--- src/rtl/phrase_sequencer.sv ---
// ---------------------------------------------------------------------------
// phrase_sequencer
//
// Playback sequencer for a 16-row phrase. It drives the row index to the
// phrase data registers, waits one cycle for the combinational read to
// settle (FETCH), latches the four channel words plus their gate bits,
// pulses row_strobe, then holds the row for dur base ticks (HOLD) before
// moving on. Each base tick is PRESCALE clk cycles.
//
// Optional feature macro: SEQ_SWING_EN
//   defined   -> odd rows last max(row_ticks,1) + swing_ticks base ticks
//   undefined -> swing_ticks is ignored; every row lasts max(row_ticks,1)
//
// Parameters:
//   PRESCALE        clk cycles per base tick (minimum 1)
//
// Ports:
//   clk             system clock
//   rst_active_low  synchronous active-low reset
//   play_start      pulse: start / restart from row 0
//   play_stop       pulse: stop playback (wins over play_start)
//   loop_en         1 = wrap 15 -> 0, 0 = stop after row 15
//   row_ticks       row duration in base ticks (0 treated as 1)
//   swing_ticks     extra base ticks on odd rows (swing builds only)
//   channel_0..3    phrase words for the current row index
//   row             playback row index
//   playing         high in FETCH or HOLD
//   row_strobe      one-cycle pulse when ch_out_N / gate are updated
//   ch_out_0..3     latched channel words
//   gate            gate[N] = note of ch_out_N is non-zero
// ---------------------------------------------------------------------------
module phrase_sequencer #(
    parameter int PRESCALE = 100000
) (
    input  logic        clk,
    input  logic        rst_active_low,
    input  logic        play_start,
    input  logic        play_stop,
    input  logic        loop_en,
    input  logic [7:0]  row_ticks,
    input  logic [3:0]  swing_ticks,
    input  logic [15:0] channel_0,
    input  logic [15:0] channel_1,
    input  logic [15:0] channel_2,
    input  logic [15:0] channel_3,
    output logic [3:0]  row,
    output logic        playing,
    output logic        row_strobe,
    output logic [15:0] ch_out_0,
    output logic [15:0] ch_out_1,
    output logic [15:0] ch_out_2,
    output logic [15:0] ch_out_3,
    output logic [3:0]  gate
);

    localparam int PW = (PRESCALE > 1) ? $clog2(PRESCALE) : 1;
    localparam logic [PW-1:0] PRESC_LAST = PW'(PRESCALE - 1);

    typedef enum logic [1:0] {
        ST_IDLE  = 2'd0,
        ST_FETCH = 2'd1,
        ST_HOLD  = 2'd2
    } state_t;

    state_t        r_state, w_state_next;
    logic [3:0]    r_row, w_row_next;
    logic          r_strobe, w_strobe_next;
    logic [15:0]   r_ch [4];
    logic [15:0]   w_ch_next [4];
    logic [3:0]    r_gate, w_gate_next;
    logic [PW-1:0] r_presc, w_presc_next;
    logic [8:0]    r_tick, w_tick_next;
    logic [8:0]    r_dur, w_dur_next;

    logic [15:0]   w_ch_in [4];
    logic [3:0]    w_new_gate;
    logic [8:0]    w_dur_base;
    logic [8:0]    w_dur_calc;
    logic          w_presc_wrap;
    logic          w_row_done;

    assign w_ch_in[0] = channel_0;
    assign w_ch_in[1] = channel_1;
    assign w_ch_in[2] = channel_2;
    assign w_ch_in[3] = channel_3;

    generate
        for (genvar gi = 0; gi < 4; gi++) begin : g_gate
            assign w_new_gate[gi] = (w_ch_in[gi][15:8] != 8'd0);
        end
    endgenerate

    // Duration of the row being fetched; r_row already points at it.
    assign w_dur_base = (row_ticks == 8'd0) ? 9'd1 : {1'b0, row_ticks};
`ifdef SEQ_SWING_EN
    assign w_dur_calc = w_dur_base + (r_row[0] ? {5'd0, swing_ticks} : 9'd0);
`else
    assign w_dur_calc = w_dur_base;
    logic w_unused_swing;
    assign w_unused_swing = ^swing_ticks;
`endif

    assign w_presc_wrap = (r_presc == PRESC_LAST);
    // The wrap that completes tick number dur ends the row.
    assign w_row_done   = w_presc_wrap && ((r_tick + 9'd1) == r_dur);

    always_comb begin
        w_state_next  = r_state;
        w_row_next    = r_row;
        w_strobe_next = 1'b0;
        w_gate_next   = r_gate;
        w_presc_next  = r_presc;
        w_tick_next   = r_tick;
        w_dur_next    = r_dur;
        for (int i = 0; i < 4; i++) begin
            w_ch_next[i] = r_ch[i];
        end

        case (r_state)
            ST_FETCH: begin
                for (int i = 0; i < 4; i++) begin
                    w_ch_next[i] = w_ch_in[i];
                end
                w_gate_next   = w_new_gate;
                w_strobe_next = 1'b1;
                w_dur_next    = w_dur_calc;
                w_presc_next  = '0;
                w_tick_next   = '0;
                w_state_next  = ST_HOLD;
            end
            ST_HOLD: begin
                if (w_presc_wrap) begin
                    w_presc_next = '0;
                    w_tick_next  = r_tick + 9'd1;
                    if (w_row_done) begin
                        if (r_row == 4'd15 && !loop_en) begin
                            w_state_next = ST_IDLE;
                            w_row_next   = 4'd0;
                            w_gate_next  = 4'd0;
                        end else begin
                            w_row_next   = r_row + 4'd1;
                            w_state_next = ST_FETCH;
                        end
                    end
                end else begin
                    w_presc_next = r_presc + PW'(1);
                end
            end
            default: begin
                // ST_IDLE: outputs hold.
            end
        endcase

        // Start (or restart) overrides normal sequencing.
        if (play_start) begin
            w_state_next = ST_FETCH;
            w_row_next   = 4'd0;
            w_presc_next = '0;
            w_tick_next  = '0;
        end

        // Stop has the last word, so it wins over a simultaneous start.
        if (play_stop) begin
            w_state_next  = ST_IDLE;
            w_row_next    = 4'd0;
            w_gate_next   = 4'd0;
            w_strobe_next = 1'b0;
            for (int i = 0; i < 4; i++) begin
                w_ch_next[i] = 16'd0;
            end
        end
    end

    always_ff @(posedge clk) begin
        if (!rst_active_low) begin
            r_state  <= ST_IDLE;
            r_row    <= 4'd0;
            r_strobe <= 1'b0;
            r_gate   <= 4'd0;
            r_presc  <= '0;
            r_tick   <= '0;
            r_dur    <= 9'd1;
            for (int i = 0; i < 4; i++) begin
                r_ch[i] <= 16'd0;
            end
        end else begin
            r_state  <= w_state_next;
            r_row    <= w_row_next;
            r_strobe <= w_strobe_next;
            r_gate   <= w_gate_next;
            r_presc  <= w_presc_next;
            r_tick   <= w_tick_next;
            r_dur    <= w_dur_next;
            for (int i = 0; i < 4; i++) begin
                r_ch[i] <= w_ch_next[i];
            end
        end
    end

    assign row        = r_row;
    assign playing    = (r_state != ST_IDLE);
    assign row_strobe = r_strobe;
    assign ch_out_0   = r_ch[0];
    assign ch_out_1   = r_ch[1];
    assign ch_out_2   = r_ch[2];
    assign ch_out_3   = r_ch[3];
    assign gate       = r_gate;

endmodule

--- config.mk ---
export PLATFORM = asap7
export DESIGN_NAME = phrase_sequencer
export DESIGN_NICKNAME = d
export VERILOG_FILES = /design/src/rtl/phrase_sequencer.sv
export SDC_FILE = /design/constraint.sdc
export NUM_CORES = 1
export LEC_CHECK = 0
export BUFFER_PORTS_ARGS = -buffer_cell BUFx2_ASAP7_75t_R
export CAP_MARGIN = 10
export CORE_MARGIN = 1.2
export CORE_UTILIZATION = 55
export CORNER = WC
export DETAILED_ROUTE_END_ITERATION = 8
export GPL_TIMING_DRIVEN = 0
export HOLD_SLACK_MARGIN = 5.0
export PLACE_DENSITY = 0.78
export SLEW_MARGIN = 20
export SYNTH_ARGS = -nofsm -noshare
export SYNTH_HDL_FRONTEND = slang
export SYNTH_SLANG_ARGS = --single-unit
--- constraint.sdc ---
# times in ps, capacitances in fF
create_clock -name clk -period 770 [get_ports clk]
set_clock_uncertainty 20 [all_clocks]
set_input_delay 77 -clock clk [delete_from_list [all_inputs] [get_ports clk]]
set_output_delay 77 -clock clk [all_outputs]
set_load 1 [all_outputs]
--- asap7_excerpts/config.mk ---
# Excerpt of asap7/config.mk
# The design's config.mk overrides what is set with ?=.
export DONT_USE_CELLS          = *x1p*_ASAP7* *xp*_ASAP7*
export DONT_USE_CELLS          += SDF* ICG*
export PLACE_DENSITY ?= 0.60
export MIN_ROUTING_LAYER       ?= M2
export MIN_CLK_ROUTING_LAYER   ?= M4
export MAX_ROUTING_LAYER       ?= M7
--- asap7_excerpts/tech.lef ---
# Excerpt of asap7/lef/asap7_tech_1x_201209.lef
LAYER M1
  TYPE ROUTING ;
  DIRECTION VERTICAL ;
  PITCH 0.036 ;
  WIDTH 0.018 ;
END M1
LAYER M2
  TYPE ROUTING ;
  DIRECTION HORIZONTAL ;
  WIDTH 0.018 ;
  PITCH 0.045 0.036 ;
END M2
LAYER M3
  TYPE ROUTING ;
  DIRECTION VERTICAL ;
  PITCH 0.036 ;
  WIDTH 0.018 ;
END M3
LAYER M4
  TYPE ROUTING ;
  DIRECTION HORIZONTAL ;
  PITCH 0.048 ;
  WIDTH 0.024 ;
END M4
LAYER M5
  TYPE ROUTING ;
  DIRECTION VERTICAL ;
  PITCH 0.048 ;
  WIDTH 0.024 ;
END M5
LAYER M6
  TYPE ROUTING ;
  DIRECTION HORIZONTAL ;
  PITCH 0.064 ;
  WIDTH 0.032 ;
END M6
LAYER M7
  TYPE ROUTING ;
  DIRECTION VERTICAL ;
  PITCH 0.064 ;
  WIDTH 0.032 ;
  TYPE ROUTING ;
  DIRECTION VERTICAL ;
END M7
# Excerpt of asap7/lef/asap7sc7p5t_28_R_1x_220121a.lef
SITE asap7sc7p5t
  CLASS CORE ;
  SIZE 0.054 BY 0.270 ;
END asap7sc7p5t
--- asap7_excerpts/setRC.tcl ---
# Excerpt of asap7/setRC.tcl
# kohm/um and fF/um, for estimates until the routed wires are extracted.
set_layer_rc -layer M2 -resistance 4.62311E-02 -capacitance 1.84542E-01
set_layer_rc -layer M3 -resistance 3.63251E-02 -capacitance 1.53955E-01
set_layer_rc -layer M4 -resistance 2.03083E-02 -capacitance 1.89434E-01
set_layer_rc -layer M5 -resistance 1.93005E-02 -capacitance 1.71593E-01
set_layer_rc -layer M6 -resistance 1.18619E-02 -capacitance 1.76146E-01
set_layer_rc -layer M7 -resistance 1.25311E-02 -capacitance 1.47030E-01
set_wire_rc -signal -resistance 3.23151E-02 -capacitance 1.73323E-01
set_wire_rc -clock -resistance 5.13971E-02 -capacitance 1.44549E-01
--- asap7_excerpts/cells.lib ---
/* Parts of the Liberty data used for synthesis and timing (excerpt, values as in the source). It
   holds, for a selection of cell families, the type with the most instances after synthesis. It
   also covers part of the worst setup path after layout. Some of that path's arcs have their delay
   table, in full. Where several tables fit an arc's edges, the slowest sets its delay; tables that
   set no delay on this path are left out. Units and nominal conditions, the same in each file, are
   given once. Other cells, attributes and tables are omitted. */
/* asap7/lib/NLDM/asap7sc7p5t_AO_RVT_SS_nldm_211120.lib.gz */
library (asap7sc7p5t_AO_RVT_SS_nldm_211120) {
  delay_model : table_lookup;
  capacitive_load_unit (1,ff);
  leakage_power_unit : "1pW";
  time_unit : "1ps";
  voltage_unit : "1V";
  nom_temperature : 100;
  nom_voltage : 0.63;
  operating_conditions (PVT_0P63V_100C) {
    process : 1;
    temperature : 100;
    voltage : 0.63;
  }
  lu_table_template (delay_template_7x7_x1) {
    variable_1 : input_net_transition;
    variable_2 : total_output_net_capacitance;
  }
  cell (AOI211x1_ASAP7_75t_R) {
    area : 0.17496;
    pin (Y) {
      direction : output;
      function : "(!A1 * !B * !C) + (!A2 * !B * !C)";
      max_capacitance : 46.08;
      timing () {
        related_pin : "C";
        timing_sense : negative_unate;
        timing_type : combinational;
        when : "(!A1 * A2 * !B)";
        cell_rise (delay_template_7x7_x1) {
          index_1 ("5, 10, 20, 40, 80, 160, 320");
          index_2 ("0.72, 1.44, 2.88, 5.76, 11.52, 23.04, 46.08");
          values ( \
            "18.44, 25.4368, 39.2039, 66.5385, 121.077, 230.048, 447.983", \
            "19.5575, 26.5941, 40.4108, 67.7548, 122.32, 231.309, 449.265", \
            "22.0572, 29.173, 43.0138, 70.5149, 125.024, 233.908, 451.874", \
            "27.0546, 34.8074, 48.6796, 75.9091, 130.547, 239.499, 457.272", \
            "33.493, 43.4256, 59.5061, 87.507, 141.88, 250.557, 467.945", \
            "41.3218, 53.7779, 75.1241, 109.48, 165.047, 273.77, 490.706", \
            "50.2251, 66.5081, 94.2845, 138.886, 208.732, 321.462, 537.31" \
          );
        }
      }
    }
    pin (A1) {
      direction : input;
      capacitance : 0.760731;
    }
    pin (A2) {
      direction : input;
      capacitance : 0.842862;
    }
    pin (B) {
      direction : input;
      capacitance : 0.820116;
    }
    pin (C) {
      direction : input;
      capacitance : 0.904409;
    }
  }
}
/* asap7/lib/NLDM/asap7sc7p5t_INVBUF_RVT_SS_nldm_220122.lib.gz */
library (asap7sc7p5t_INVBUF_RVT_SS_nldm_211120) {
  cell (BUFx2_ASAP7_75t_R) {
    area : 0.0729;
    leakage_power () {
      value : 1885.9;
    }
    pin (Y) {
      direction : output;
      function : "A";
      max_capacitance : 92.16;
    }
    pin (A) {
      direction : input;
      capacitance : 0.5065;
    }
  }
  cell (INVx1_ASAP7_75t_R) {
    area : 0.04374;
    leakage_power () {
      value : 707.158;
    }
    pin (Y) {
      direction : output;
      function : "!A";
      max_capacitance : 46.08;
    }
    pin (A) {
      direction : input;
      capacitance : 0.578766;
    }
  }
}
/* asap7/lib/NLDM/asap7sc7p5t_SEQ_RVT_SS_nldm_220123.lib */
library (asap7sc7p5t_SEQ_RVT_SS_nldm_220123) {
  cell (DFFHQNx1_ASAP7_75t_R) {
    area : 0.2916;
    leakage_power () {
      value : 3148.24;
    }
    pin (QN) {
      direction : output;
      function : "IQN";
      max_capacitance : 46.08;
    }
    pin (CLK) {
      direction : input;
      capacitance : 0.446638;
    }
    pin (D) {
      direction : input;
      capacitance : 0.524726;
    }
    ff (IQN,IQNN) {
      clocked_on : "CLK";
      next_state : "!D";
    }
  }
}
/* asap7/lib/NLDM/asap7sc7p5t_SIMPLE_RVT_SS_nldm_211120.lib.gz */
library (asap7sc7p5t_SIMPLE_RVT_SS_nldm_211120) {
  lu_table_template (delay_template_7x7_x1) {
    variable_1 : input_net_transition;
    variable_2 : total_output_net_capacitance;
  }
  cell (NAND2x1_ASAP7_75t_R) {
    area : 0.08748;
    pin (Y) {
      direction : output;
      function : "(!A) + (!B)";
      max_capacitance : 46.08;
      timing () {
        related_pin : "B";
        timing_sense : negative_unate;
        timing_type : combinational;
        cell_fall (delay_template_7x7_x1) {
          index_1 ("5, 10, 20, 40, 80, 160, 320");
          index_2 ("0.72, 1.44, 2.88, 5.76, 11.52, 23.04, 46.08");
          values ( \
            "9.04854, 12.295, 18.7377, 31.3295, 56.5121, 106.926, 207.685", \
            "10.6959, 13.9157, 20.2713, 32.9274, 58.1465, 108.504, 209.284", \
            "13.6523, 17.3212, 23.6727, 36.3268, 61.5266, 111.892, 212.49", \
            "17.6222, 22.6604, 30.5918, 43.5317, 68.4885, 118.522, 219.377", \
            "22.5577, 29.4689, 40.4363, 56.6554, 82.4762, 132.469, 232.882", \
            "28.3729, 38.0318, 53.0942, 75.6394, 108.877, 159.779, 261.03", \
            "34.65, 47.8183, 68.7592, 99.8869, 144.873, 213.552, 318.866" \
          );
        }
      }
    }
    pin (A) {
      direction : input;
      capacitance : 0.924899;
    }
    pin (B) {
      direction : input;
      capacitance : 0.924444;
    }
  }
  cell (OR3x1_ASAP7_75t_R) {
    area : 0.08748;
    leakage_power () {
      value : 1201.74;
    }
    pin (Y) {
      direction : output;
      function : "(A) + (B) + (C)";
      max_capacitance : 46.08;
    }
    pin (A) {
      direction : input;
      capacitance : 0.549179;
    }
    pin (B) {
      direction : input;
      capacitance : 0.510903;
    }
    pin (C) {
      direction : input;
      capacitance : 0.511424;
    }
  }
  cell (OR5x1_ASAP7_75t_R) {
    area : 0.11664;
    pin (Y) {
      direction : output;
      function : "(A) + (B) + (C) + (D) + (E)";
      max_capacitance : 46.08;
      timing () {
        related_pin : "D";
        timing_sense : positive_unate;
        timing_type : combinational;
        cell_fall (delay_template_7x7_x1) {
          index_1 ("5, 10, 20, 40, 80, 160, 320");
          index_2 ("0.72, 1.44, 2.88, 5.76, 11.52, 23.04, 46.08");
          values ( \
            "69.546, 76.6316, 87.8139, 105.88, 136.812, 193.92, 305.612", \
            "70.6704, 77.7571, 88.9359, 107.023, 137.926, 195.044, 306.767", \
            "72.6214, 79.7066, 90.896, 108.955, 139.894, 196.992, 308.696", \
            "75.9131, 82.9926, 94.1743, 112.245, 143.154, 200.287, 311.997", \
            "81.584, 88.6694, 99.8168, 117.873, 148.839, 205.947, 317.661", \
            "89.0666, 96.4455, 108.16, 126.682, 158.154, 215.469, 327.197", \
            "99.0578, 106.962, 119.133, 138.457, 170.528, 228.652, 341.015" \
          );
        }
      }
    }
    pin (A) {
      direction : input;
      capacitance : 0.483058;
    }
    pin (B) {
      direction : input;
      capacitance : 0.434739;
    }
    pin (C) {
      direction : input;
      capacitance : 0.433194;
    }
    pin (D) {
      direction : input;
      capacitance : 0.434474;
    }
    pin (E) {
      direction : input;
      capacitance : 0.47167;
    }
  }
}
The excerpt's cells in the synthesized netlist
Instances and area
  BUFx2: number 118, total area 8.602 µm²
  INVx1: number 112, total area 4.899 µm²
  DFFHQNx1: number 109, total area 31.784 µm²
  OR3x1: number 83, total area 7.261 µm²
  NAND2x1: number 16, total area 1.400 µm²
  OR5x1: number 12, total area 1.400 µm²
  AOI211x1: number 2, total area 0.350 µm²
  other types (24): number 241, total area 26.652 µm²
  total: number 693, total area 82.348 µm²

Cell delays on the worst setup path of the routed design
Extracted parasitics: loads include the wires, and delays are computed at the effective capacitance, not at the whole load.
Start of the path
  path type: reg2reg
  launch clock arrival: 97.6 ps
Arc by arc
  DFFHQNx1: arc CLK to QN, transitions rise to fall, wire delay to the input 0.0 ps, input slew 47.2 ps, load 4.53 fF, arc delay 115.1 ps, arrival at the output 212.8 ps
  OR5x1: arc D to Y, transitions fall to fall, wire delay to the input 0.5 ps, input slew 73.7 ps, load 2.49 fF, arc delay 95.7 ps, arrival at the output 309.0 ps
  OR5x1: arc E to Y, transitions fall to fall, wire delay to the input 0.3 ps, input slew 46.1 ps, load 3.12 fF, arc delay 97.1 ps, arrival at the output 406.4 ps
  OR4x1: arc B to Y, transitions fall to fall, wire delay to the input 0.5 ps, input slew 52.7 ps, load 1.39 fF, arc delay 68.6 ps, arrival at the output 475.5 ps
  BUFx6f: arc A to Y, transitions fall to fall, wire delay to the input 0.2 ps, input slew 30.2 ps, load 8.11 fF, arc delay 37.6 ps, arrival at the output 513.3 ps
  AOI211x1: arc C to Y, transitions fall to rise, wire delay to the input 1.0 ps, input slew 22.2 ps, load 5.95 fF, arc delay 72.7 ps, arrival at the output 587.0 ps
  NAND2x1: arc B to Y, transitions rise to fall, wire delay to the input 0.3 ps, input slew 141.6 ps, load 2.63 fF, arc delay 47.7 ps, arrival at the output 634.9 ps
  OA211x2: arc A2 to Y, transitions fall to fall, wire delay to the input 0.1 ps, input slew 57.9 ps, load 1.37 fF, arc delay 63.4 ps, arrival at the output 698.4 ps
  BUFx6f: arc A to Y, transitions fall to fall, wire delay to the input 0.1 ps, input slew 23.6 ps, load 0.58 fF, arc delay 27.4 ps, arrival at the output 725.9 ps
At the end point
  arrival time: 725.9 ps
  data required time: 848.4 ps
  path slack: 122.5 ps

==> out/qor.txt <==
Max clock buf depth = 2
Die Wd = 14.6 µm
Sequential Power Share = 59.0%
Critical path arrival = 726 ps
Setup crit end kind = register
Most numerous cell in the Yosys netlist = BUFx2
Clock power share = 30.6%
Internal power = 0.171 mW
Die area = 214 µm²
Via count of the routed design = 6804
Post-synth top cells = BUFx2, INVx1, DFFHQNx1, OR3x1, OA211x2
Switching part of the total power = 24.0%
Sequential area share after synthesis = 38.6%
Synth warn = 1
Worst-Margin Slew = 142 ps
Synth Flop Type = DFFHQNx1
Worst-path clk slew = 47 ps
Hold-fix buffers at CTS = 1
Final core utilization = 67.6%
Total net switching power = 0.0546 mW
Yosys top cell area share = 38.6%
Drt total wl = 1890 µm
Setup TNS = 0 ps
# rows = 44
Syn avg cell area = 0.119 µm²
Num CTS Buffers = 9
Hold/Removal Path Class = in2reg
Fin crit period = 648 ps
Routability cong. = 0.564
M3 WL = 870 µm
Final antenna-violating net count = 0
#FFs+latches synth = 109
Via/cell ratio = 7.18
Complex-gate fraction of the synthesized area = 20.3%
Netlist cell types = 31
DRT Pass-1 Iters = 4
Slew Viols, Final = 0
Setup Crit Path Kind = reg2reg
Post-DP HPWL = 1470 µm
DR WL M4 = 225 µm
Largest family of logic cells by synthesized area = simple AND/OR/NAND/NOR gates
First-pass GRT wire length = 2950 µm
Cell count after synthesis = 693
Leakage = 1450 nW
Post-CTS Setup Repair Bufs = 0
Clk sinks = 109
Mapped Area = 82.3 µm²
Hold WS = 18.1 ps
Final Cycle Share = 84.1%
Post-CTS Resized = 0
Post-layout net count = 936
Status = completed
Vias in the first global route = 6111
CP startpoint kind = register
GRT Total Usage = 10.6%
Initial Util = 57.1%
Synth area leaders = DFFHQNx1, OA211x2, BUFx2
WL per Instance = 1.99 µm
Port Buffer Count = 150
Peak VDD IR = 1.04 mV
Leading area contributor after synthesis = DFFHQNx1
Combinational power share = 10.4%
Share of layout cells above drive strength 1 = 50.6%
Final hold violation count = 0
Cell Pwr Density = 2330 nW/µm²
Simple-Gate Fraction of Synth Area = 22.3%
Drt drc = 0
Ant diodes = 0
Post-synthesis xor/xnor area fraction = 1.75%
Unrepaired setup endpoints after global routing = false
Initial DRC count = 158
Core footprint = 144 µm²
WP data required = 848 ps
Final worst slack = 122 ps
Maxcap violations = 0
Die Ht = 14.6 µm
Root Buffer = BUFx4
Mapped Nets = 774
Final setup fails = 0
H-tree Lvls = 3
FMAX = 1540 MHz
Post-place setup slack = 138 ps
Synth-to-layout area growth = 18.5%
WL M2 = 711 µm
Post-synthesis adder-cell area fraction = 0%
Worst slew margin = 55.7%
CTS tree = done
I/O pin total = 155
Later-pin clock latency in the skew report = 98 ps
Asr flop ratio synth = 0%
Global route overflow = 0
Largest net degree at the start of global routing = 18
CP max FO = 9
layout make-up:
class                   count  area (µm²)
fillers                   808        46.7
flip-flops and latches    109        31.8
inverters                 112        4.90
repair buffers            151        11.0
plain buffers             122        9.13
clock inverters             4       0.365
clock buffers              12        1.31
multi-input cells         350        36.5
well taps                  88        2.57
critical path, stage by stage, from the launching register on:
cell and delay (ps):
DFFHQNx1 115, OR5x1 96, OR5x1 97, OR4x1 69, BUFx6f 38, AOI211x1 73, NAND2x1 48, OA211x2 63
BUFx6f 27
kinds of logic after synthesis:
group                     Yosys count
DFF                               109
buffers and inverters             234
xor gates and xnor gates            9
and+or+nand+nor                   197
AOI/OAI and AO/OA                 144
placed cells by master, fill, tap and decap left out:
| cell type | Yosys | final |
|---|---|---|
| XNOR2x2 | 4 | 4 |
| INVx1 | 112 | 112 |
| INVx3 | 0 | 2 |
| AND4x2 | 1 | 1 |
| OR3x1 | 83 | 83 |
| NOR2x1 | 10 | 10 |
| OA21x2 | 24 | 24 |
| OR2x2 | 6 | 6 |
| INVx6 | 0 | 1 |
| XOR2x2 | 5 | 5 |
| INVx5 | 0 | 1 |
| NOR3x1 | 2 | 2 |
| OR4x1 | 16 | 16 |
| AO21x1 | 20 | 20 |
| OR5x1 | 12 | 12 |
| AOI211x1 | 2 | 2 |
| BUFx2 | 118 | 270 |
| AO31x2 | 3 | 3 |
| AND3x1 | 23 | 23 |
| DFFHQNx1 | 109 | 109 |
| AOI21x1 | 3 | 3 |
| BUFx4f | 0 | 1 |
| BUFx3 | 1 | 1 |
| OR4x2 | 2 | 2 |
| BUFx6f | 3 | 3 |
| OAI21x1 | 2 | 2 |
| OA31x2 | 3 | 3 |
| BUFx10 | 0 | 1 |
| AND5x1 | 4 | 4 |
| NAND2x1 | 16 | 16 |
| AO32x1 | 7 | 7 |
| OA211x2 | 79 | 79 |
| AND4x1 | 2 | 2 |
| AND2x2 | 18 | 18 |
| BUFx4 | 0 | 9 |
| AO211x2 | 1 | 1 |
| NAND3x1 | 2 | 2 |
metrics by stage:
stage	power, mW	cells	instance area (µm²)
4_1_cts	0.228	948	97.6
6_report	0.227	948	97.6
2_1_floorplan	0.154	693	82.3
5_1_grt	0.233	948	97.6
3_3_place_gp	0.163	931	95.8
3_5_place_dp	0.164	931	95.8
power groups by stage:
stage	Clock, mW	Combinational, mW	Sequential [mW]
floorplan	0	0.0138	0.140
global placement	0	0.0232	0.140
detailed placement	0	0.0234	0.140
CTS	0.0703	0.0236	0.134
global route	0.0739	0.0247	0.134
finish	0.0696	0.0236	0.134
final timing paths:
kind	slack, ps	cells after the start	to	from
max reg2reg	122	8	row[1]	r_presc[2]
min	18	3	r_dur[0]	rst_active_low
min reg2reg	87	2	r_dur[0]	r_dur[0]
max	122	8	row[1]	r_presc[2]
metal layers:
layer  vias up  global-route usage [%]  share of wire, %
M1        2618                       -                 -
M2        3587                    24.8                38
M3         515                    20.9                46
M4          84                    2.61                12
M5           0                    3.44               4.1
M6           0                       0                 0
M7           -                       0                 0
flip-flops by register name, indices dropped and copies added, names as in the netlist:
name        count
r_ch           64
r_presc        17
r_tick          9
r_dur           8
gate            4
row             4
r_state         2
row_strobe      1
Note: power is estimated with default switching activity, not from simulation.
